File: src/rtl/tick_gen_pkg.sv
// Shared defaults for the tick generator: clock frequency, counter width and
// the reset-time divisor of each channel (channel k ticks at k+1 Hz).
package tick_gen_pkg;

    localparam int unsigned DEF_CLK_FREQ = 50_000_000;
    localparam int unsigned DEF_CNT_W    = 26;

    function automatic int unsigned defaultDiv(input int unsigned clkFreq,
                                               input int unsigned chIdx);
        return clkFreq / (chIdx + 1);
    endfunction

endpackage

File: src/rtl/tick_chan.sv
// One tick channel: free-running divider with a double-buffered divisor so a
// period change only ever lands on a wrap boundary.
module tick_chan import tick_gen_pkg::*; #(
    parameter int unsigned      CNT_W   = DEF_CNT_W,
    parameter logic [CNT_W-1:0] DEF_DIV = '1
) (
    input  logic             clk_i,
    input  logic             rst_ni,
    input  logic             en_i,
    input  logic             sync_clr_i,
    input  logic             wr_i,
    input  logic [CNT_W-1:0] div_i,
    output logic             tick_o,
    output logic             wave_o,
    output logic             pend_o
);

    logic [CNT_W-1:0] cnt_q, cnt_d;
    logic [CNT_W-1:0] actDiv_q, actDiv_d;
    logic [CNT_W-1:0] pendDiv_q, pendDiv_d;
    logic             pendVld_q, pendVld_d;
    logic             tick_q, tick_d;
    logic             wave_q, wave_d;
    logic             wrap;

    // >= rather than == so a count held while disabled past a newly shortened divisor still wraps.
    assign wrap = (cnt_q >= actDiv_q - 1'b1);

    always_comb begin
        cnt_d     = cnt_q;
        actDiv_d  = actDiv_q;
        pendDiv_d = pendDiv_q;
        pendVld_d = pendVld_q;
        tick_d    = 1'b0;
        wave_d    = wave_q;

        if (sync_clr_i) begin
            cnt_d     = '0;
            wave_d    = 1'b0;
            pendVld_d = 1'b0;
            if (wr_i) begin
                actDiv_d = div_i;
            end else if (pendVld_q) begin
                actDiv_d = pendDiv_q;
            end
        end else begin
            if (en_i) begin
                if (wrap) begin
                    cnt_d  = '0;
                    tick_d = 1'b1;
                    wave_d = ~wave_q;
                    if (pendVld_q) begin
                        actDiv_d  = pendDiv_q;
                        pendVld_d = 1'b0;
                    end
                end else begin
                    cnt_d = cnt_q + 1'b1;
                end
            end else if (pendVld_q) begin
                actDiv_d  = pendDiv_q;
                pendVld_d = 1'b0;
            end
            // A write landing on a wrap edge stays pending for the following wrap.
            if (wr_i) begin
                pendDiv_d = div_i;
                pendVld_d = 1'b1;
            end
        end
    end

    always_ff @(posedge clk_i or negedge rst_ni) begin
        if (!rst_ni) begin
            cnt_q     <= '0;
            actDiv_q  <= DEF_DIV;
            pendDiv_q <= '0;
            pendVld_q <= 1'b0;
            tick_q    <= 1'b0;
            wave_q    <= 1'b0;
        end else begin
            cnt_q     <= cnt_d;
            actDiv_q  <= actDiv_d;
            pendDiv_q <= pendDiv_d;
            pendVld_q <= pendVld_d;
            tick_q    <= tick_d;
            wave_q    <= wave_d;
        end
    end

    assign tick_o = tick_q;
    assign wave_o = wave_q;
    assign pend_o = pendVld_q;

endmodule

File: src/rtl/tick_gen.sv
// Multi-channel tick generator: decodes divisor writes onto the channels and
// flags rejected writes; all timing lives in tick_chan.
module tick_gen import tick_gen_pkg::*; #(
    parameter int unsigned CLK_FREQ = DEF_CLK_FREQ,
    parameter int unsigned N_CH     = 4,
    parameter int unsigned CNT_W    = DEF_CNT_W
) (
    input  logic             clk,
    input  logic             rst_n,
    input  logic [N_CH-1:0]  en,
    input  logic             sync_clr,
    input  logic             cfg_we,
    input  logic [3:0]       cfg_ch,
    input  logic [CNT_W-1:0] cfg_div,
    output logic [N_CH-1:0]  tick,
    output logic [N_CH-1:0]  wave,
    output logic [N_CH-1:0]  cfg_pend,
    output logic             cfg_err
);

    logic divZero;
    logic chBad;
    logic wrValid;
    logic cfgErr_q, cfgErr_d;

    assign divZero  = (cfg_div == '0);
    assign chBad    = (32'(cfg_ch) >= N_CH);
    assign wrValid  = cfg_we && !divZero && !chBad;
    assign cfgErr_d = cfg_we && (divZero || chBad);

    always_ff @(posedge clk or negedge rst_n) begin
        if (!rst_n) begin
            cfgErr_q <= 1'b0;
        end else begin
            cfgErr_q <= cfgErr_d;
        end
    end

    assign cfg_err = cfgErr_q;

    for (genvar k = 0; k < N_CH; k++) begin : gChan
        localparam logic [CNT_W-1:0] ChDefDiv = CNT_W'(defaultDiv(CLK_FREQ, k));
        logic chWr;

        assign chWr = wrValid && (cfg_ch == 4'(k));

        tick_chan #(
            .CNT_W   (CNT_W),
            .DEF_DIV (ChDefDiv)
        ) uChan (
            .clk_i      (clk),
            .rst_ni     (rst_n),
            .en_i       (en[k]),
            .sync_clr_i (sync_clr),
            .wr_i       (chWr),
            .div_i      (cfg_div),
            .tick_o     (tick[k]),
            .wave_o     (wave[k]),
            .pend_o     (cfg_pend[k])
        );
    end

endmodule

File: config.mk
export PLATFORM = asap7
export DESIGN_NAME = tick_gen
export DESIGN_NICKNAME = d
export VERILOG_FILES = /design/src/rtl/tick_gen_pkg.sv /design/src/rtl/tick_chan.sv /design/src/rtl/tick_gen.sv
export SDC_FILE = /design/constraint.sdc
export NUM_CORES = 1
export LEC_CHECK = 0
export ABC_CLOCK_PERIOD_IN_PS = 430
export BUFFER_PORTS_ARGS = -buffer_cell BUFx4_ASAP7_75t_R
export CORE_ASPECT_RATIO = 0.9
export CORE_MARGIN = 2.5
export CORE_UTILIZATION = 55
export CORNER = BC
export CTS_BUF_LIST = BUFx16f_ASAP7_75t_R
export DETAILED_ROUTE_END_ITERATION = 8
export HOLD_SLACK_MARGIN = 12.0
export PLACE_DENSITY_LB_ADDON = 0.2
export SYNTH_ARGS = -nofsm -noshare
export SYNTH_HDL_FRONTEND = slang
export SYNTH_SLANG_ARGS = --single-unit
File: constraint.sdc
# times in ps, capacitances in fF
create_clock -name clk -period 430 [get_ports clk]
set_input_delay 21.5 -clock clk [delete_from_list [all_inputs] [get_ports clk]]
set_output_delay 21.5 -clock clk [all_outputs]
set_load 1 [all_outputs]
File: asap7_excerpts/config.mk
# Excerpt of asap7/config.mk
# A value set with ?= is a default, which the design's own settings replace.
export DONT_USE_CELLS          = *x1p*_ASAP7* *xp*_ASAP7*
export DONT_USE_CELLS          += SDF* ICG*
export IO_PLACER_H             ?= M4
export IO_PLACER_V             ?= M5
export MIN_ROUTING_LAYER       ?= M2
export MIN_CLK_ROUTING_LAYER   ?= M4
export MAX_ROUTING_LAYER       ?= M7
File: asap7_excerpts/tech.lef
# Excerpt of asap7/lef/asap7_tech_1x_201209.lef
LAYER M2
  TYPE ROUTING ;
  DIRECTION HORIZONTAL ;
  WIDTH 0.018 ;
  PITCH 0.045 0.036 ;
END M2
LAYER M3
  TYPE ROUTING ;
  DIRECTION VERTICAL ;
  PITCH 0.036 ;
  WIDTH 0.018 ;
END M3
LAYER M4
  TYPE ROUTING ;
  DIRECTION HORIZONTAL ;
  PITCH 0.048 ;
  WIDTH 0.024 ;
END M4
LAYER M5
  TYPE ROUTING ;
  DIRECTION VERTICAL ;
  PITCH 0.048 ;
  WIDTH 0.024 ;
END M5
LAYER M6
  TYPE ROUTING ;
  DIRECTION HORIZONTAL ;
  PITCH 0.064 ;
  WIDTH 0.032 ;
END M6
LAYER M7
  TYPE ROUTING ;
  DIRECTION VERTICAL ;
  PITCH 0.064 ;
  WIDTH 0.032 ;
  TYPE ROUTING ;
  DIRECTION VERTICAL ;
END M7
# Excerpt of asap7/lef/asap7sc7p5t_28_R_1x_220121a.lef
SITE asap7sc7p5t
  CLASS CORE ;
  SIZE 0.054 BY 0.270 ;
END asap7sc7p5t
File: asap7_excerpts/setRC.tcl
# Excerpt of asap7/setRC.tcl
# Resistance in kohm and capacitance in fF, per um of wire. Final timing uses extracted values instead.
set_layer_rc -layer M2 -resistance 4.62311E-02 -capacitance 1.84542E-01
set_layer_rc -layer M3 -resistance 3.63251E-02 -capacitance 1.53955E-01
set_layer_rc -layer M4 -resistance 2.03083E-02 -capacitance 1.89434E-01
set_layer_rc -layer M5 -resistance 1.93005E-02 -capacitance 1.71593E-01
set_layer_rc -layer M6 -resistance 1.18619E-02 -capacitance 1.76146E-01
set_layer_rc -layer M7 -resistance 1.25311E-02 -capacitance 1.47030E-01
set_wire_rc -signal -resistance 3.23151E-02 -capacitance 1.73323E-01
set_wire_rc -clock -resistance 5.13971E-02 -capacitance 1.44549E-01
File: asap7_excerpts/cells.lib
/* Excerpt of the cell library that the flow read, with its values unchanged. Cells: for some kinds
   of gate, the type with the most total area after synthesis of run 1. It also covers part of the
   worst setup path after synthesis of run 1. Some of that path's arcs have their delay table, with
   only the index points near the path's slews and loads. Where several tables fit an arc's edges,
   the slowest sets its delay; tables that set no delay on this path are left out. All files have
   the units and conditions of the first. Other cells, attributes and tables are omitted. */
/* asap7/lib/NLDM/asap7sc7p5t_AO_RVT_FF_nldm_211120.lib.gz */
library (asap7sc7p5t_AO_RVT_FF_nldm_211120) {
  delay_model : table_lookup;
  capacitive_load_unit (1,ff);
  leakage_power_unit : "1pW";
  time_unit : "1ps";
  voltage_unit : "1V";
  input_threshold_pct_fall : 50;
  input_threshold_pct_rise : 50;
  nom_temperature : 0;
  nom_voltage : 0.77;
  output_threshold_pct_fall : 50;
  output_threshold_pct_rise : 50;
  slew_lower_threshold_pct_fall : 10;
  slew_lower_threshold_pct_rise : 10;
  slew_upper_threshold_pct_fall : 90;
  slew_upper_threshold_pct_rise : 90;
  operating_conditions (PVT_0P77V_0C) {
    process : 1;
    temperature : 0;
    voltage : 0.77;
  }
  lu_table_template (delay_template_7x7_x1) {
    variable_1 : input_net_transition;
    variable_2 : total_output_net_capacitance;
  }
  cell (AO21x1_ASAP7_75t_R) {
    area : 0.08748;
    leakage_power () {
      value : 82.0151;
    }
    pin (Y) {
      direction : output;
      function : "(A1 * A2) + (B)";
    }
    pin (A1) {
      direction : input;
      capacitance : 0.620008;
      rise_capacitance : 0.620008;
      fall_capacitance : 0.611597;
    }
    pin (A2) {
      direction : input;
      capacitance : 0.634173;
      rise_capacitance : 0.634173;
      fall_capacitance : 0.634001;
    }
    pin (B) {
      direction : input;
      capacitance : 0.634463;
      rise_capacitance : 0.626818;
      fall_capacitance : 0.634463;
    }
  }
  cell (AOI22x1_ASAP7_75t_R) {
    area : 0.1458;
    pin (Y) {
      direction : output;
      function : "(!A1 * !B1) + (!A1 * !B2) + (!A2 * !B1) + (!A2 * !B2)";
      timing () {
        related_pin : "B1";
        timing_sense : negative_unate;
        timing_type : combinational;
        when : "(!A1 * A2 * B2)";
        cell_rise (delay_template_7x7_x1) {
          index_1 ("10, 20");
          index_2 ("0.72, 1.44");
          values ( \
            "10.5773, 12.4419", \
            "12.6833, 14.7445" \
          );
        }
      }
    }
    pin (A1) {
      direction : input;
      capacitance : 1.19891;
      rise_capacitance : 1.19891;
      fall_capacitance : 1.18192;
    }
    pin (A2) {
      direction : input;
      capacitance : 1.33496;
      rise_capacitance : 1.33496;
      fall_capacitance : 1.33453;
    }
    pin (B1) {
      direction : input;
      capacitance : 1.10319;
      rise_capacitance : 1.10246;
      fall_capacitance : 1.10319;
    }
    pin (B2) {
      direction : input;
      capacitance : 1.24856;
      rise_capacitance : 1.23395;
      fall_capacitance : 1.24856;
    }
  }
}
/* asap7/lib/NLDM/asap7sc7p5t_SIMPLE_RVT_FF_nldm_211120.lib.gz */
library (asap7sc7p5t_SIMPLE_RVT_FF_nldm_250407) {
  lu_table_template (delay_template_7x7) {
    variable_1 : input_net_transition;
    variable_2 : total_output_net_capacitance;
  }
  cell (NOR2x1_ASAP7_75t_R) {
    area : 0.08748;
    cell_leakage_power : 45.8729;
    leakage_power () {
      value : 45.8729;
    }
    pin (Y) {
      direction : output;
      function : "(!A * !B)";
    }
    pin (A) {
      direction : input;
      capacitance : 1.08944;
      rise_capacitance : 1.05275;
      fall_capacitance : 1.08944;
    }
    pin (B) {
      direction : input;
      capacitance : 1.10419;
      rise_capacitance : 1.10419;
      fall_capacitance : 1.10223;
    }
  }
  cell (OR3x1_ASAP7_75t_R) {
    area : 0.08748;
    pin (Y) {
      direction : output;
      function : "(A) + (B) + (C)";
      timing () {
        related_pin : "C";
        timing_sense : positive_unate;
        timing_type : combinational;
        cell_fall (delay_template_7x7) {
          index_1 ("5, 10, 20, 40");
          index_2 ("0.72, 1.44, 2.88, 5.76, 11.52");
          values ( \
            "19.7481, 22.3152, 26.5745, 33.9556, 47.627", \
            "20.6325, 23.1986, 27.4568, 34.8433, 48.5186", \
            "22.3352, 24.8895, 29.1497, 36.5426, 50.231", \
            "24.8863, 27.5249, 31.9081, 39.4055, 53.1461" \
          );
        }
      }
    }
    pin (A) {
      direction : input;
      capacitance : 0.653695;
      rise_capacitance : 0.653695;
      fall_capacitance : 0.652467;
    }
    pin (B) {
      direction : input;
      capacitance : 0.613187;
      rise_capacitance : 0.60146;
      fall_capacitance : 0.613187;
    }
    pin (C) {
      direction : input;
      capacitance : 0.646268;
      rise_capacitance : 0.633163;
      fall_capacitance : 0.646268;
    }
  }
  cell (OR3x2_ASAP7_75t_R) {
    area : 0.10206;
    pin (Y) {
      direction : output;
      function : "(A) + (B) + (C)";
      timing () {
        related_pin : "C";
        timing_sense : positive_unate;
        timing_type : combinational;
        cell_fall (delay_template_7x7) {
          index_1 ("10, 20, 40");
          index_2 ("2.88, 5.76");
          values ( \
            "28.2422, 32.9567", \
            "29.9376, 34.6591", \
            "32.9546, 37.7433" \
          );
        }
      }
    }
    pin (A) {
      direction : input;
      capacitance : 0.654571;
      rise_capacitance : 0.654571;
      fall_capacitance : 0.653536;
    }
    pin (B) {
      direction : input;
      capacitance : 0.613134;
      rise_capacitance : 0.601292;
      fall_capacitance : 0.613134;
    }
    pin (C) {
      direction : input;
      capacitance : 0.643408;
      rise_capacitance : 0.630368;
      fall_capacitance : 0.643408;
    }
  }
  cell (OR5x1_ASAP7_75t_R) {
    area : 0.11664;
    pin (Y) {
      direction : output;
      function : "(A) + (B) + (C) + (D) + (E)";
      timing () {
        related_pin : "C";
        timing_sense : positive_unate;
        timing_type : combinational;
        cell_fall (delay_template_7x7) {
          index_1 ("20, 40");
          index_2 ("2.88, 5.76");
          values ( \
            "40.7989, 49.2955", \
            "44.1566, 52.6885" \
          );
        }
      }
    }
    pin (A) {
      direction : input;
      capacitance : 0.56734;
      rise_capacitance : 0.56734;
      fall_capacitance : 0.565436;
    }
    pin (B) {
      direction : input;
      capacitance : 0.522478;
      rise_capacitance : 0.511084;
      fall_capacitance : 0.522478;
    }
    pin (C) {
      direction : input;
      capacitance : 0.520474;
      rise_capacitance : 0.508527;
      fall_capacitance : 0.520474;
    }
    pin (D) {
      direction : input;
      capacitance : 0.52088;
      rise_capacitance : 0.508005;
      fall_capacitance : 0.52088;
    }
    pin (E) {
      direction : input;
      capacitance : 0.561649;
      rise_capacitance : 0.547954;
      fall_capacitance : 0.561649;
    }
  }
  cell (XNOR2x2_ASAP7_75t_R) {
    area : 0.16038;
    cell_leakage_power : 154.365;
    leakage_power () {
      value : 154.365;
    }
    pin (Y) {
      direction : output;
      function : "(A * B) + (!A * !B)";
    }
    pin (A) {
      direction : input;
      capacitance : 1.08224;
      rise_capacitance : 1.07583;
      fall_capacitance : 1.08224;
    }
    pin (B) {
      direction : input;
      capacitance : 1.01434;
      rise_capacitance : 1.01434;
      fall_capacitance : 0.918217;
    }
  }
}
/* asap7/lib/NLDM/asap7sc7p5t_SEQ_RVT_FF_nldm_220123.lib */
library (asap7sc7p5t_SEQ_RVT_FF_nldm_220123) {
  lu_table_template (delay_template_7x7) {
    variable_1 : input_net_transition;
    variable_2 : total_output_net_capacitance;
  }
  cell (DFFASRHQNx1_ASAP7_75t_R) {
    area : 0.37908;
    leakage_power () {
      value : 190.671;
    }
    pin (QN) {
      direction : output;
      function : "IQN";
      timing () {
        related_pin : "CLK";
        timing_sense : non_unate;
        timing_type : rising_edge;
        cell_fall (delay_template_7x7) {
          index_1 ("5, 10");
          index_2 ("2.88, 5.76");
          values ( \
            "46.7566, 56.3899", \
            "48.2945, 57.9249" \
          );
        }
      }
    }
    pin (CLK) {
      direction : input;
      capacitance : 0.503152;
      rise_capacitance : 0.503152;
      fall_capacitance : 0.502958;
    }
    pin (D) {
      direction : input;
      capacitance : 0.623429;
      rise_capacitance : 0.623429;
      fall_capacitance : 0.620511;
    }
    pin (RESETN) {
      direction : input;
      capacitance : 0.802909;
      rise_capacitance : 0.802909;
      fall_capacitance : 0.800303;
    }
    pin (SETN) {
      direction : input;
      capacitance : 1.16446;
      rise_capacitance : 1.16211;
      fall_capacitance : 1.16446;
    }
    ff (IQN,IQNN) {
      clear : "!SETN";
      clocked_on : "CLK";
      next_state : "!D";
      preset : "!RESETN";
    }
  }
}
# Yosys cells after proc, flatten, opt, wreduce, memory -nomap -nowiden

Index checks and enable logic that the tools add are counted.

Register bits after elaboration: 325
Input bits: 38
Output and inout port bits: 13
Logic and storage cells: 154

$add $sub $neg: 8
Order comparisons: 5
Eq/ne operators: 11
Muxes and demuxes: 72
Bitwise logic cells: 5
Reductions and logical operators: 28

Operator list:

| cell                  | number |
|---|---|
| $mux 26               | 32 |
| $add 26x1->26 const B | 4 |
| $ge 26x26->1          | 4 |
| $sub 26x1->26 const B | 4 |
| $mux 1                | 40 |
| $logic_not 26->1      | 1 |
| $ne 4x1->1 const B    | 4 |
| $reduce_and 2->1      | 8 |
| $reduce_bool 2->1     | 8 |
| $ne 3x1->1 const B    | 4 |
| $eq 4x2->1 const B    | 2 |
| $logic_and 1x1->1     | 7 |
| $not 1->1             | 5 |
| $eq 4x1->1 const B    | 1 |
| $ge 4x3->1 const B    | 1 |
| $logic_not 4->1       | 1 |
| $logic_not 1->1       | 2 |
| $logic_or 1x1->1      | 1 |

# Depth between registers and ports, before layout

Gate-level depths: netlist of run 1.

Depth after elaboration: 7
Mapped depth: 16

# Cells and area by module

A second synthesis of run 1 with hierarchy kept.

Cells, all modules: 2,302
Area, all modules: 320.264 µm²

By module, submodules not included:

| module    | times used | cells each | area an instance (µm²) | sequential area each (µm²) |
|---|---|---|---|---|
| tick_chan | 4          | 569        | 79.403                 | 30.705 |
| tick_gen  | 1          | 26         | 2.654                  | 0.379 |

# Least setup slack after synthesis of run 1

No wires, ideal clock.

Kind: reg-to-reg
Start point: register gChan[3].uChan.cnt_q[1]
End point: register gChan[3].uChan.cnt_q[25]
Library setup time: 15.5 ps
Data arrival time: 390.7 ps
Data required time: 414.5 ps
Setup slack: 23.8 ps
Cell stages (with the launch flop): 12
Cells stage by stage: DFFASRHQNx1 > OR5x1 > OR5x1 > OR3x1 > OR2x6 > OR5x1 > OR3x2 > OR3x1 > OR3x2 > OR3x1 > OR3x1 > AOI22x1

Word-level cells in the longest chain between the ends: 4

Ends and longest elaborated chain:

| what                                          | RTL line                         | RTL |
|---|---|---|
| start: declaration                            | tick_chan.sv:18                  | `logic [CNT_W-1:0] cnt_q, cnt_d;` |
| start signal: assignment                      | tick_chan.sv:80                  | `cnt_q <= cnt_d;` |
| $add 26x1->26 or $ge 26x26->1 (tied branches) | tick_chan.sv:57, tick_chan.sv:27 |  |
| $mux 26 *                                     | tick_chan.sv:48                  | `if (wrap) begin` |
| $mux 26 *                                     | tick_chan.sv:47                  | `if (en_i) begin` |
| $mux 26 *                                     | tick_chan.sv:37                  | `if (sync_clr_i) begin` |

Mark *: on every way between the ends. The rest lies on a longest branch, timed or not. The select of a mux whose other input is x is not followed.
A chain may end at the register's enable or synchronous reset.

# Final worst setup path of run 1

Start point: register gChan[2].uChan.actDiv_q[1]
End point: register gChan[2].uChan.cnt_q[2]

Word-level cells in the longest chain between the ends: 5

Ends and longest elaborated chain:

| what                     | RTL line        | RTL |
|---|---|---|
| start: declaration       | tick_chan.sv:19 | `logic [CNT_W-1:0] actDiv_q, actDiv_d;` |
| start signal: assignment | tick_chan.sv:81 | `actDiv_q <= actDiv_d;` |
| $sub 26x1->26            | tick_chan.sv:27 | `assign wrap = (cnt_q >= actDiv_q - 1'b1);` |
| $ge 26x26->1             | tick_chan.sv:27 |  |
| $mux 26                  | tick_chan.sv:48 |  |
| $mux 26                  | tick_chan.sv:47 |  |
| $mux 26                  | tick_chan.sv:37 |  |
| end signal: assignment   | tick_chan.sv:80 |  |
| end: declaration         | tick_chan.sv:18 |  |

No other way between the ends. The select of a mux whose other input is x is not followed.

# The excerpt's cells in the synthesized netlist of run 1

Cells by type:

| library cell                  | number | area of all instances (µm²) |
|---|---|---|
| DFFASRHQNx1                   | 325    | 123.201 |
| AO21x1                        | 286    | 25.019 |
| XNOR2x2                       | 100    | 16.038 |
| NOR2x1                        | 158    | 13.822 |
| OR3x1                         | 100    | 8.748 |
| AOI22x1                       | 39     | 5.686 |
| OR5x1                         | 12     | 1.400 |
| OR3x2                         | 2      | 0.204 |
| types not in the excerpt (36) | 1,293  | 122.749 |
| all cells                     | 2,315  | 316.867 |

# Worst setup path after synthesis of run 1, arc by arc

No wires, ideal clock.

Kind: reg-to-reg
Clock arrival at the launching flip-flop: 0.0 ps

Arc by arc:

| library cell | arc     | transitions | input transition (ps) | fanout | load (fF) | arc delay (ps) | output arrival (ps) |
|---|---|---|---|---|---|---|---|
| DFFASRHQNx1  | CLK->QN | rise->fall  | 0.0                   | 7      | 5.01      | 52.4           | 52.4 |
| OR5x1        | C->Y    | fall->fall  | 36.9                  | 5      | 4.02      | 47.0           | 99.4 |
| OR5x1        | E->Y    | fall->fall  | 28.3                  | 4      | 3.44      | 44.8           | 144.2 |
| OR3x1        | C->Y    | fall->fall  | 25.6                  | 4      | 2.89      | 29.9           | 174.1 |
| OR2x6        | B->Y    | fall->fall  | 19.4                  | 5      | 4.02      | 22.6           | 196.7 |
| OR5x1        | E->Y    | fall->fall  | 10.0                  | 4      | 3.48      | 42.4           | 239.1 |
| OR3x2        | C->Y    | fall->fall  | 25.8                  | 4      | 3.46      | 31.8           | 270.9 |
| OR3x1        | C->Y    | fall->fall  | 15.8                  | 4      | 2.93      | 28.6           | 299.4 |
| OR3x2        | C->Y    | fall->fall  | 19.6                  | 5      | 3.40      | 30.7           | 330.2 |
| OR3x1        | C->Y    | fall->fall  | 15.2                  | 3      | 2.36      | 26.8           | 357.0 |
| OR3x1        | C->Y    | fall->fall  | 17.0                  | 1      | 1.10      | 23.2           | 380.1 |
| AOI22x1      | B1->Y   | fall->rise  | 11.0                  | 1      | 0.62      | 10.5           | 390.7 |

Data arrival time: 390.7 ps
Data required time: 414.5 ps
Setup slack: 23.8 ps

==> impl_metrics.prom, run 1 <==
# TYPE chip_impl_metric gauge
chip_impl_info{name="status",value="finished, final reports clean"} 1
chip_impl_metric{name="core_util_final",unit="%"} 62.26
chip_impl_info{name="clockRootBuffer",value="BUFx16f_ASAP7_75t_R"} 1
chip_impl_metric{name="fin_tns_setup",unit="ps"} 0
chip_impl_metric{name="synth_top_area_share",unit="%"} 38.88
chip_impl_metric{name="design.core.area",unit="um2"} 565.1
chip_impl_info{name="synth_comb_area_leader",value="compound AO/OA/AOI/OAI gates"} 1
chip_impl_metric{name="htree_levels",unit=""} 1
chip_impl_metric{name="grt_pass1_vias",unit=""} 21017
chip_impl_metric{name="drcViolationCount",unit=""} 0
chip_impl_info{name="cp_startpoint_kind",value="register"} 1
chip_impl_metric{name="crit_buf_inv",unit=""} 2
chip_impl_metric{name="synth_fa_ha_area_share",unit="%"} 0.4141
chip_impl_metric{name="cts.clk_slew.worst_paths",unit="ps"} 16
chip_impl_metric{name="final-setup-viol-count",unit=""} 0
chip_impl_info{name="ranking_of_synthesized_cells_by_instance_count",value="DFFASRHQNx1_ASAP7_75t_R (325), AO21x1_ASAP7_75t_R (286), INVx1_ASAP7_75t_R (215)"} 1
chip_impl_metric{name="floorplan.die.width",unit="um"} 30.30
chip_impl_metric{name="worst_skew_pair.late_latency",unit="ps"} 63
chip_impl_metric{name="synth_cell_type_count",unit=""} 44
chip_impl_info{name="hold_class",value="primary input to register"} 1
chip_impl_metric{name="post-place-cells",unit=""} 2812
chip_impl_metric{name="vdd_drop_max",unit="mV"} 4.363
chip_impl_metric{name="cts.sink_count",unit=""} 325
chip_impl_metric{name="io_pins",unit=""} 51
chip_impl_metric{name="post-dp-hpwl",unit="um"} 5124
chip_impl_info{name="crit_top_cell",value="OA211x2_ASAP7_75t_R"} 1
chip_impl_info{name="worstPathCellList",value="AND5x1 > AND4x1 > AND3x1 > XNOR2x2 > AO221x1 > OA211x2 > OA222x2 > OA211x2 > BUFx3 > INVx1 > OAI22x1 > AO21x1"} 1
chip_impl_metric{name="portBuffers",unit=""} 50
chip_impl_metric{name="post_synthesis_share_of_cell_area_spent_on_xor_and_xnor_gates",unit="%"} 6.180
chip_impl_metric{name="finalWirelength",unit="um"} 7645
chip_impl_metric{name="instances_no_fill",unit=""} 2938
chip_impl_metric{name="cp_data_arrival_time",unit="ps"} 473
chip_impl_metric{name="cp.required",unit="ps"} 485
chip_impl_info{name="yosys-top-cells-area",value="DFFASRHQNx1_ASAP7_75t_R (39%), AO21x1_ASAP7_75t_R (7.9%), XNOR2x2_ASAP7_75t_R (5.1%)"} 1
chip_impl_metric{name="slew_headroom",unit="%"} 4.024
chip_impl_info{name="cpLargestDelayFamily",value="compound AO/OA/AOI/OAI gates"} 1
chip_impl_metric{name="route.vias.total",unit=""} 24462
chip_impl_metric{name="final_net_count",unit=""} 2756
chip_impl_metric{name="totalPowerFinal",unit="mW"} 3.139
chip_impl_metric{name="grt_pass1_wl",unit="um"} 11570
chip_impl_info{name="critical_path_s_slowest_cell",value="DFFASRHQNx1_ASAP7_75t_R"} 1
chip_impl_metric{name="die_h",unit="um"} 27.77
chip_impl_metric{name="timing.final.hold_violations",unit=""} 0
chip_impl_metric{name="yosys.area_share.simple",unit="%"} 22.55
chip_impl_info{name="netlist.top_cell.by_area",value="DFFASRHQNx1_ASAP7_75t_R"} 1
chip_impl_metric{name="wl_per_cell",unit="um"} 2.602
chip_impl_metric{name="die_area",unit="um2"} 841.4
chip_impl_metric{name="pwr_density_cell",unit="nW/um2"} 8921
chip_impl_metric{name="pin_count_of_the_biggest_net_entering_global_routing",unit=""} 66
chip_impl_info{name="path_class",value="register to register"} 1
chip_impl_metric{name="syn_to_final_growth",unit="%"} 11.04
chip_impl_metric{name="yosysSeqAreaShare",unit="%"} 38.88
chip_impl_metric{name="detail_route.first_pass.iterations",unit=""} 4
chip_impl_metric{name="vias_per_cell",unit=""} 8.326
chip_impl_metric{name="ys.warnings.count",unit=""} 1
chip_impl_metric{name="cp_max_fo",unit=""} 34
chip_impl_metric{name="synth_cells",unit=""} 2315
chip_impl_metric{name="avgSynthCellArea",unit="um2"} 0.1369
chip_impl_metric{name="row_count",unit=""} 83
chip_impl_info{name="unrepaired_setup_endpoints_after_global_routing",value="false"} 1
chip_impl_info{name="ys_dominant_reg_cell",value="DFFASRHQNx1_ASAP7_75t_R"} 1
chip_impl_metric{name="synth_compound_gate_area_share",unit="%"} 25.08
chip_impl_metric{name="final.hold.worst_slack",unit="ps"} 15.36
chip_impl_metric{name="placed_cell_area",unit="um2"} 337.5
chip_impl_metric{name="timing.final.ws_setup",unit="ps"} 12.08
chip_impl_metric{name="fin_area",unit="um2"} 351.9
chip_impl_metric{name="ys_async_sr_fraction",unit="%"} 100.0
chip_impl_metric{name="timing_max_transition_violations_final",unit=""} 0
chip_impl_metric{name="dpl_worst_slack",unit="ps"} 21.43
chip_impl_info{name="synthMostInstantiatedCell",value="DFFASRHQNx1_ASAP7_75t_R"} 1
chip_impl_metric{name="tightestPinTransition",unit="ps"} 307.1
chip_impl_metric{name="dr.first_iter.drc_count",unit=""} 833
chip_impl_info{name="setup.worst_path.end_class",value="register"} 1
chip_impl_metric{name="clock_tree.buffer_depth",unit=""} 3
chip_impl_metric{name="finalWeightedCongestion",unit=""} 0.5931
chip_impl_metric{name="cap_viol_max_count",unit=""} 0
chip_impl_metric{name="globalRouteTotalUtil",unit="%"} 10.47
chip_impl_metric{name="fmax",unit="GHz"} 2.393
chip_impl_metric{name="rrSetupSlack",unit="ps"} 12
chip_impl_metric{name="synthesized_flop_and_latch_total",unit=""} 325
chip_impl_metric{name="start_util",unit="%"} 56.07
chip_impl_metric{name="grt-ovfl-total",unit=""} 0
chip_impl_metric{name="critical-path-max-stage-delay",unit="ps"} 53
chip_impl_metric{name="final.period_utilization",unit="%"} 97.19
chip_impl_metric{name="timing.clock.skew",unit="ps"} 9.279
chip_impl_metric{name="final_layout_size_suffix_gt1_share",unit="%"} 24.29
chip_impl_info{name="tritoncts",value="built"} 1
chip_impl_metric{name="antenna-diode-count",unit=""} 0
chip_impl_metric{name="static-leakage-power",unit="nW"} 193.8
chip_impl_metric{name="antenna_violating_nets_post_route",unit=""} 0
chip_impl_metric{name="fin_crit",unit="ps"} 417.9
chip_impl_metric{name="numCtsBuffers",unit=""} 19
chip_impl_metric{name="summed_instance_area_of_the_synthesized_netlist",unit="um2"} 316.9
[area by class of cell]
cell class,count,area (um2)
clock inverters,14,1.429
fillers,2989,213.3
clock buffers,19,6.094
flip-flops and latches,325,123.2
inverters,215,9.404
well taps,208,6.065
multi-input cells,1608,171.8
tie cells,325,14.22
repair buffers,224,19.62
[path summary, 6_finish.rpt]
check | from | endpoint | depth (start not counted)
max | gChan[2].uChan.actDiv_q[1] | gChan[2].uChan.cnt_q[2] | 12
min | cfg_div[15] | gChan[3].uChan.actDiv_q[15] | 4
max in group asynchronous | rst_n | gChan[2].uChan.cnt_q[4] | 6
max reg2reg | gChan[2].uChan.actDiv_q[1] | gChan[2].uChan.cnt_q[2] | 12
min reg2reg | gChan[1].uChan.actDiv_q[3] | gChan[1].uChan.actDiv_q[3] | 1
min in group asynchronous | rst_n | gChan[1].uChan.actDiv_q[24] | 5
[registers in the layout, indices dropped and copies added (netlist names)]
name and count:
cfg_err 1, gChan.uChan.tick_o 4, gChan.uChan.actDiv_q 104, gChan.uChan.pendDiv_q 104, gChan.uChan.wave_o 4, gChan.uChan.cnt_q 104, gChan.uChan.pend_o 4
[cell families (layout without fill, tap and decap cells)]
family / Yosys count / after routing
buffers and inverters: 381 / 472
AOI/OAI and AO/OA: 711 / 711
DFF: 325 / 325
other: 1 / 325
adders and majority gates: 10 / 10
and+or+nand+nor: 765 / 765
xor gates and xnor gates: 122 / 122
[cell usage in the layout, fill, tap and decap left out, types with 39 or more instances in the layout]
master / netlist / final
XNOR2x2_ASAP7_75t_R: 100 / 100
AO32x1_ASAP7_75t_R: 67 / 67
AND3x1_ASAP7_75t_R: 120 / 119
AND2x2_ASAP7_75t_R: 58 / 58
BUFx3_ASAP7_75t_R: 12 / 71
OA21x2_ASAP7_75t_R: 84 / 84
AOI22x1_ASAP7_75t_R: 39 / 39
NAND2x1_ASAP7_75t_R: 108 / 108
INVx1_ASAP7_75t_R: 215 / 217
NOR2x1_ASAP7_75t_R: 158 / 158
BUFx4_ASAP7_75t_R: 0 / 49
AO21x1_ASAP7_75t_R: 286 / 286
TIEHIx1_ASAP7_75t_R: 1 / 325
BUFx2_ASAP7_75t_R: 151 / 93
OR2x2_ASAP7_75t_R: 51 / 51
AOI21x1_ASAP7_75t_R: 52 / 52
OR3x1_ASAP7_75t_R: 100 / 100
DFFASRHQNx1_ASAP7_75t_R: 325 / 325
AND4x1_ASAP7_75t_R: 72 / 72
[worst register-to-register path: stages (launching register included)]
cell and delay (ps):
DFFASRHQNx1_ASAP7_75t_R 53, AND5x1_ASAP7_75t_R 48, AND4x1_ASAP7_75t_R 44, AND3x1_ASAP7_75t_R 25, XNOR2x2_ASAP7_75t_R 28, AO221x1_ASAP7_75t_R 22, OA211x2_ASAP7_75t_R 27, OA222x2_ASAP7_75t_R 25
OA211x2_ASAP7_75t_R 31, BUFx3_ASAP7_75t_R 28, INVx1_ASAP7_75t_R 52, OAI22x1_ASAP7_75t_R 13, AO21x1_ASAP7_75t_R 18
[routing by layer]
| layer | routed length [um] | share of wire (%) | global-route usage, % |
|---|---|---|---|
| M5 | 173 | 2.3 | 1.476 |
| M4 | 1216 | 16 | 3.286 |
| M3 | 3715 | 49 | 21.13 |
| M2 | 2532 | 33 | 25.04 |
| M6 | 7 | 0.092 | 0 |
| M7 | 0 | 0 | 0 |
[what timing repair did]
| item | in CTS | in global routing |
|---|---|---|
| gates resized for setup | 0 | 1 |
| hold endpoints to repair | 300 | 1 |
| endpoints found under the setup margin | 0 | 2 |
| hold buffers | 92 | 1 |
| setup buffers | 0 | 0 |
[where the power goes]
part | total [mW] | switching [mW] | internal (mW) | leakage, nW
clock | 0.867 | 0.442 | 0.425 | 7.15
combinational | 0.935 | 0.436 | 0.499 | 149
sequential | 1.34 | 0.194 | 1.14 | 37.7
total | 3.14 | 1.07 | 2.07 | 194
No activity file was read; power rests on OpenSTA's default activity.
==> run 2: changes to the inputs <==
--- a/config.mk
+++ b/config.mk
@@ -5,7 +5,7 @@
 export SDC_FILE = /design/constraint.sdc
 export NUM_CORES = 1
 export LEC_CHECK = 0
-export ABC_CLOCK_PERIOD_IN_PS = 430
+export ABC_CLOCK_PERIOD_IN_PS = 400
 export BUFFER_PORTS_ARGS = -buffer_cell BUFx4_ASAP7_75t_R
 export CORE_ASPECT_RATIO = 0.9
 export CORE_MARGIN = 2.5
==> constraint.sdc (replaced) <==
# times in ps, capacitances in fF
create_clock -name clk -period 400 [get_ports clk]
set_input_delay 20 -clock clk [delete_from_list [all_inputs] [get_ports clk]]
set_output_delay 20 -clock clk [all_outputs]
set_load 1 [all_outputs]
==> impl_metrics.prom, run 2 (synthesis results as in run 1) <==
# TYPE chip_impl_metric gauge
chip_impl_metric{name="timing_max_transition_violations_final",unit=""} 0
chip_impl_metric{name="fin_crit",unit="ps"} 400.1
chip_impl_metric{name="timing.final.ws_setup",unit="ps"} -0.06584
chip_impl_metric{name="cp_data_arrival_time",unit="ps"} 446
chip_impl_metric{name="tightestPinTransition",unit="ps"} 179.9
chip_impl_metric{name="wl_per_cell",unit="um"} 2.523
chip_impl_metric{name="design.core.area",unit="um2"} 565.1
chip_impl_info{name="hold_class",value="primary input to register"} 1
chip_impl_metric{name="core_util_final",unit="%"} 63.46
chip_impl_metric{name="grt_pass1_wl",unit="um"} 11600
chip_impl_metric{name="htree_levels",unit=""} 1
chip_impl_metric{name="timing.clock.skew",unit="ps"} 7.126
chip_impl_metric{name="start_util",unit="%"} 56.07
chip_impl_metric{name="cp.required",unit="ps"} 446
chip_impl_metric{name="portBuffers",unit=""} 50
chip_impl_metric{name="multi_input_area",unit="um2"} 172.3
chip_impl_metric{name="m3_length",unit="um"} 3741
chip_impl_metric{name="critical-path-max-stage-delay",unit="ps"} 44
chip_impl_metric{name="cap_viol_max_count",unit=""} 0
chip_impl_metric{name="dpl_worst_slack",unit="ps"} 9.571
chip_impl_info{name="clockRootBuffer",value="BUFx16f_ASAP7_75t_R"} 1
chip_impl_metric{name="final_layout_size_suffix_gt1_share",unit="%"} 26.35
chip_impl_metric{name="vias_per_cell",unit=""} 8.222
chip_impl_metric{name="final.period_utilization",unit="%"} 100.0
chip_impl_metric{name="cp_max_fo",unit=""} 26
chip_impl_metric{name="io_pins",unit=""} 51
chip_impl_info{name="critical_path_s_slowest_cell",value="DFFASRHQNx1_ASAP7_75t_R"} 1
chip_impl_metric{name="fin_tns_setup",unit="ps"} -0.06584
chip_impl_metric{name="finalWirelength",unit="um"} 7571
chip_impl_metric{name="dr.first_iter.drc_count",unit=""} 856
chip_impl_metric{name="placed_cell_area",unit="um2"} 343.1
chip_impl_info{name="path_class",value="register to register"} 1
chip_impl_metric{name="detail_route.first_pass.iterations",unit=""} 4
chip_impl_metric{name="post-dp-hpwl",unit="um"} 5195
chip_impl_metric{name="die_h",unit="um"} 27.77
chip_impl_metric{name="hold-path-cell-count",unit=""} 5
chip_impl_metric{name="cts.clk_slew.worst_paths",unit="ps"} 17
chip_impl_metric{name="timing.final.hold_violations",unit=""} 0
chip_impl_metric{name="fin_area",unit="um2"} 358.6
chip_impl_metric{name="grt-ovfl-total",unit=""} 0
chip_impl_metric{name="fmax",unit="GHz"} 2.500
chip_impl_metric{name="syn_to_final_growth",unit="%"} 13.18
chip_impl_metric{name="cts.sink_count",unit=""} 325
chip_impl_info{name="layout.cells.most_common_list",value="DFFASRHQNx1_ASAP7_75t_R (325), TIEHIx1_ASAP7_75t_R (325), AO21x1_ASAP7_75t_R (286)"} 1
chip_impl_metric{name="detail_route.wirelength.m2",unit="um"} 2519
chip_impl_info{name="largestRegisters",value="gChan.uChan.actDiv_q x104, gChan.uChan.cnt_q x104, gChan.uChan.pendDiv_q x104"} 1
chip_impl_metric{name="sequential_cell_area",unit="um2"} 123.2
chip_impl_metric{name="worstRegToRegCells",unit=""} 14
chip_impl_metric{name="m4_length",unit="um"} 1147
chip_impl_metric{name="grt_pass1_vias",unit=""} 21488
chip_impl_metric{name="vdd_drop_max",unit="mV"} 6.186
chip_impl_metric{name="worst_skew_pair.late_latency",unit="ps"} 62
chip_impl_info{name="worstPathCellList",value="AND4x2 > BUFx3 > AND2x2 > AND4x1 > XNOR2x2 > XNOR2x2 > AND5x1 > AND5x1 > AO211x2 > BUFx3 > OR3x2 > AOI21x1 > BUFx10 > AOI22x1"} 1
chip_impl_metric{name="pwr_density_cell",unit="nW/um2"} 9547
chip_impl_metric{name="die_area",unit="um2"} 841.4
chip_impl_metric{name="antenna_violating_nets_post_route",unit=""} 0
chip_impl_metric{name="row_count",unit=""} 83
chip_impl_metric{name="rrSetupSlack",unit="ps"} -0.07
chip_impl_metric{name="static-leakage-power",unit="nW"} 200.9
chip_impl_metric{name="final_net_count",unit=""} 2819
chip_impl_metric{name="slew_headroom",unit="%"} 43.79
chip_impl_metric{name="finalWeightedCongestion",unit=""} 0.5994
chip_impl_metric{name="final-setup-viol-count",unit=""} 1
chip_impl_info{name="cp_startpoint_kind",value="register"} 1
chip_impl_metric{name="fillCellCount",unit=""} 2970
chip_impl_info{name="setup.worst_path.end_class",value="register"} 1
chip_impl_metric{name="drcViolationCount",unit=""} 0
chip_impl_metric{name="route.vias.total",unit=""} 24674
chip_impl_info{name="unrepaired_setup_endpoints_after_global_routing",value="false"} 1
chip_impl_metric{name="floorplan.die.width",unit="um"} 30.30
chip_impl_metric{name="final.hold.worst_slack",unit="ps"} 13.16
chip_impl_info{name="tritoncts",value="built"} 1
chip_impl_info{name="status",value="finished, violations left"} 1
chip_impl_metric{name="antenna-diode-count",unit=""} 0
chip_impl_metric{name="numCtsBuffers",unit=""} 19
chip_impl_info{name="failed_checks",value="negative setup slack"} 1
chip_impl_metric{name="pin_count_of_the_biggest_net_entering_global_routing",unit=""} 77
chip_impl_metric{name="clock_tree.buffer_depth",unit=""} 3
chip_impl_metric{name="globalRouteTotalUtil",unit="%"} 10.41
chip_impl_info{name="route.top_layer_used",value="M6"} 1
[run 2: cell type report]
cell class              instances  share of cell area, %
clock inverters                14                 0.4635
inverters                     215                  2.626
tie cells                     325                  3.964
repair buffers                287                  7.163
multi-input cells            1608                  48.04
well taps                     208                  1.691
flip-flops and latches        325                  34.35
clock buffers                  19                  1.699
[run 2: repair_timing]
action	4_1_cts	5_1_grt
setup buffers	0	3
hold buffers	95	1
hold endpoints to repair	315	1
setup endpoints to repair	0	81
[run 2: worst max-delay path: cells and delay by family, from the launching register on]
kind	cells	cell delay (ps)
DFF	1	44
AOI/OAI and AO/OA	3	57
xor gates and xnor gates	2	51
buffers and inverters	3	56
and+or+nand+nor	6	151
[run 2: worst paths after layout]
kind / start / to
max: gChan[0].uChan.actDiv_q[0] / gChan[0].uChan.actDiv_q[15]
max reg2reg: gChan[0].uChan.actDiv_q[0] / gChan[0].uChan.actDiv_q[15]
max in group asynchronous: rst_n / gChan[3].uChan.pendDiv_q[13]
min reg2reg: gChan[0].uChan.actDiv_q[9] / gChan[0].uChan.actDiv_q[9]
min: cfg_ch[3] / cfg_err
min in group asynchronous: rst_n / gChan[3].uChan.actDiv_q[23]
[run 2: stage by stage]
stage	total power, mW	cells
2_1_floorplan	2.243	2639
3_3_place_gp	2.452	2869
3_5_place_dp	2.469	2869
4_1_cts	3.416	2997
5_1_grt	3.514	3001
6_report	3.424	3001
[run 2: per-layer routing]
| layer | GRT usage (%) | up-vias |
|---|---|---|
| M5 | 1.263 | 12 |
| M6 | 0 | 0 |
| M3 | 21.52 | 1971 |
| M4 | 3.019 | 144 |
| M2 | 24.70 | 13703 |
| M1 | - | 8844 |
| M7 | 0 | - |
[run 2: power by group]
part	leakage, nW	switching (mW)	internal [mW]
registers	37.7	0.184	1.23
clock network	7.18	0.478	0.457
logic	156	0.501	0.576
==> run 3: changes to the inputs <==
--- a/config.mk
+++ b/config.mk
@@ -17,4 +17,6 @@
 export PLACE_DENSITY_LB_ADDON = 0.2
 export SYNTH_ARGS = -nofsm -noshare
 export SYNTH_HDL_FRONTEND = slang
+export SYNTH_HIERARCHICAL = 1
+export SYNTH_MINIMUM_KEEP_SIZE = 0
 export SYNTH_SLANG_ARGS = --single-unit
==> impl_metrics.prom, run 3 <==
# TYPE chip_impl_metric gauge
chip_impl_metric{name="ys_async_sr_fraction",unit="%"} 100.0
chip_impl_metric{name="fillCellCount",unit=""} 3006
chip_impl_metric{name="vdd_drop_max",unit="mV"} 5.016
chip_impl_metric{name="timing.final.hold_violations",unit=""} 0
chip_impl_metric{name="syn_to_final_growth",unit="%"} 9.101
chip_impl_metric{name="antenna-diode-count",unit=""} 0
chip_impl_metric{name="ys.warnings.count",unit=""} 36
chip_impl_metric{name="numCtsBuffers",unit=""} 19
chip_impl_metric{name="multi_input_area",unit="um2"} 169.2
chip_impl_info{name="cp_startpoint_kind",value="register"} 1
chip_impl_metric{name="grt_pass1_wl",unit="um"} 10940
chip_impl_metric{name="pwr_density_cell",unit="nW/um2"} 10640
chip_impl_metric{name="cts.sink_count",unit=""} 325
chip_impl_metric{name="finalWirelength",unit="um"} 6963
chip_impl_metric{name="final_layout_size_suffix_gt1_share",unit="%"} 22.15
chip_impl_metric{name="io_pins",unit=""} 51
chip_impl_metric{name="antenna_violating_nets_post_route",unit=""} 0
chip_impl_metric{name="synthesized_flop_and_latch_total",unit=""} 325
chip_impl_metric{name="static-leakage-power",unit="nW"} 186.0
chip_impl_metric{name="synth_top_area_share",unit="%"} 38.47
chip_impl_info{name="clockRootBuffer",value="BUFx16f_ASAP7_75t_R"} 1
chip_impl_metric{name="row_count",unit=""} 84
chip_impl_metric{name="grt_pass1_vias",unit=""} 20841
chip_impl_info{name="tritoncts",value="built"} 1
chip_impl_metric{name="fin_tns_setup",unit="ps"} 0
chip_impl_info{name="critical_path_s_slowest_cell",value="DFFASRHQNx1_ASAP7_75t_R"} 1
chip_impl_info{name="ranking_of_synthesized_cells_by_instance_count",value="DFFASRHQNx1_ASAP7_75t_R (325), INVx1_ASAP7_75t_R (268), AO21x1_ASAP7_75t_R (208)"} 1
chip_impl_metric{name="route.vias.total",unit=""} 23713
chip_impl_metric{name="design.core.area",unit="um2"} 575.6
chip_impl_metric{name="synth_cells",unit=""} 2302
chip_impl_metric{name="avgSynthCellArea",unit="um2"} 0.1391
chip_impl_metric{name="dr.first_iter.drc_count",unit=""} 733
chip_impl_info{name="largestRegisters",value="gChan.uChan/actDiv_q x104, gChan.uChan/cnt_q x104, gChan.uChan/pendDiv_q x104"} 1
chip_impl_metric{name="die_h",unit="um"} 27.89
chip_impl_metric{name="worst_skew_pair.late_latency",unit="ps"} 59
chip_impl_metric{name="htree_levels",unit=""} 1
chip_impl_metric{name="clock_tree.buffer_depth",unit=""} 3
chip_impl_metric{name="summed_instance_area_of_the_synthesized_netlist",unit="um2"} 320.3
chip_impl_metric{name="die_area",unit="um2"} 848.9
chip_impl_info{name="setup.worst_path.end_class",value="register"} 1
chip_impl_metric{name="grt-ovfl-total",unit=""} 0
chip_impl_metric{name="wl_per_cell",unit="um"} 2.411
chip_impl_metric{name="timing_max_transition_violations_final",unit=""} 0
chip_impl_metric{name="globalRouteTotalUtil",unit="%"} 9.588
chip_impl_metric{name="fin_crit",unit="ps"} 397.0
chip_impl_metric{name="portBuffers",unit=""} 50
chip_impl_metric{name="start_util",unit="%"} 55.64
chip_impl_info{name="cpLargestDelayFamily",value="simple AND/OR/NAND/NOR gates"} 1
chip_impl_metric{name="yosysSeqAreaShare",unit="%"} 38.47
chip_impl_metric{name="post-dp-hpwl",unit="um"} 4779
chip_impl_info{name="layout.cells.most_common_list",value="DFFASRHQNx1_ASAP7_75t_R (325), TIEHIx1_ASAP7_75t_R (325), INVx1_ASAP7_75t_R (268)"} 1
chip_impl_metric{name="final-setup-viol-count",unit=""} 0
chip_impl_metric{name="final.period_utilization",unit="%"} 99.25
chip_impl_metric{name="detail_route.first_pass.iterations",unit=""} 4
chip_impl_metric{name="cap_viol_max_count",unit=""} 0
chip_impl_metric{name="fmax",unit="GHz"} 2.519
chip_impl_metric{name="timing.clock.skew",unit="ps"} 6.557
chip_impl_metric{name="floorplan.die.width",unit="um"} 30.44
chip_impl_metric{name="cp_data_arrival_time",unit="ps"} 439
chip_impl_metric{name="tightestPinTransition",unit="ps"} 207.9
chip_impl_info{name="ys_dominant_reg_cell",value="DFFASRHQNx1_ASAP7_75t_R"} 1
chip_impl_metric{name="core_util_final",unit="%"} 60.70
chip_impl_metric{name="instances_no_fill",unit=""} 2888
chip_impl_metric{name="synth_cell_type_count",unit=""} 40
chip_impl_metric{name="sequential_cell_area",unit="um2"} 123.2
chip_impl_info{name="worstPathCellList",value="AND4x1 > AND4x2 > AND3x2 > XNOR2x2 > OA21x2 > AND4x2 > NAND3x1 > AO21x2 > AND2x6 > OAI22x1"} 1
chip_impl_info{name="status",value="finished, final reports clean"} 1
chip_impl_metric{name="vias_per_cell",unit=""} 8.211
chip_impl_info{name="yosys-top-cells-area",value="DFFASRHQNx1_ASAP7_75t_R (38%), AO21x1_ASAP7_75t_R (5.7%), OAI22x1_ASAP7_75t_R (5.0%)"} 1
chip_impl_metric{name="cp_max_fo",unit=""} 30
chip_impl_info{name="path_class",value="register to register"} 1
chip_impl_metric{name="cp.required",unit="ps"} 442
chip_impl_info{name="synthMostInstantiatedCell",value="DFFASRHQNx1_ASAP7_75t_R"} 1
chip_impl_info{name="netlist.top_cell.by_area",value="DFFASRHQNx1_ASAP7_75t_R"} 1
chip_impl_info{name="hold_class",value="primary input to asynchronous set/reset pin"} 1
chip_impl_metric{name="critical-path-max-stage-delay",unit="ps"} 63
chip_impl_metric{name="crit_buf_inv",unit=""} 0
chip_impl_metric{name="final_net_count",unit=""} 2702
chip_impl_metric{name="post-place-cells",unit=""} 2769
chip_impl_metric{name="finalWeightedCongestion",unit=""} 0.5615
chip_impl_metric{name="drcViolationCount",unit=""} 0
chip_impl_metric{name="pin_count_of_the_biggest_net_entering_global_routing",unit=""} 83
chip_impl_info{name="unrepaired_setup_endpoints_after_global_routing",value="false"} 1
chip_impl_info{name="crit_top_cell",value="AND4x2_ASAP7_75t_R"} 1
chip_impl_metric{name="slew_headroom",unit="%"} 35.04
chip_impl_metric{name="cts.clk_slew.worst_paths",unit="ps"} 13
-- run 3: worst min-delay path, delay by kind of cell --
family	cells	cell delay, ps
buffers and inverters	5	76
-- run 3: cell families after synthesis --
logic type | count (synthesis) | share of synthesized area, %
flip-flops | 325 | 38.47
AND/OR/NAND/NOR | 679 | 19.86
adder cells (fa/ha/maj) | 12 | 0.4917
XOR/XNOR | 116 | 5.827
AO/OA/AOI/OAI | 721 | 26.61
buffers and inverters | 444 | 8.668
other | 5 | 0.06829
-- run 3: metrics by stage --
step | total power, mW | setup WS (ps) | cell area (um2) | hold WS (ps)
final | 3.719 | 2.992 | 349.4 | 17.63
after floorplan | 2.626 | 58.09 | 334.3 | -5.792
after CTS | 3.711 | 10.66 | 348.9 | 13.17
after detailed placement | 2.782 | 14.02 | 335.3 | 27.75
after global placement | 2.757 | 20.47 | 335.3 | 26.45
after global routing | 3.826 | 1.283 | 349.4 | 16.76
-- run 3: where the power goes --
| group | switching [mW] | internal (mW) | total (mW) |
|---|---|---|---|
| clock | 0.471 | 0.454 | 0.925 |
| sequential | 0.293 | 1.29 | 1.58 |
| combinational | 0.584 | 0.629 | 1.21 |
| total | 1.35 | 2.37 | 3.72 |
-- run 3: what timing repair did --
item	in CTS	in global routing
endpoints found under the setup margin	0	41
gates resized for setup	0	3
hold buffers	80	0
endpoints found under the hold margin	323	0
setup buffers	0	5
-- run 3: per-layer routing --
layer / global-route usage, % / vias up / wire, um
M4: 1.741 / 94 / 900
M6: 0 / 0 / 6
M3: 19.81 / 1641 / 3485
M5: 1.242 / 4 / 134
M2: 23.62 / 13390 / 2435
M1: - / 8584 / -
M7: 0 / - / 0
-- run 3: cell type report --
type                       count  area share [%]
tie                          325           4.068
sequential                   325           35.26
tap                          211           1.761
multi-input combinational   1528           48.42
clock buffer                  19           1.744
timing repair buffer         197           4.928
clock inverter                15          0.4673
inverter                     268           3.355
-- run 3: path summary, 6_finish.rpt --
| kind | from | end | depth (start not counted) | slack (ps) |
|---|---|---|---|---|
| worst max-delay path | gChan[2].uChan/actDiv_q[8] | gChan[2].uChan/actDiv_q[10] | 10 | 3 |
| worst min-delay path | rst_n | gChan[1].uChan/pendDiv_q[0] | 5 | 18 |
| worst max register to register | gChan[2].uChan/actDiv_q[8] | gChan[2].uChan/actDiv_q[10] | 10 | 3 |
| worst min register to register | gChan[1].uChan/actDiv_q[25] | gChan[1].uChan/actDiv_q[25] | 1 | 42 |
| max in group asynchronous | rst_n | gChan[0].uChan/actDiv_q[25] | 6 | 208 |
| min in group clk | en[0] | gChan[0].uChan/wave_o | 5 | 19 |
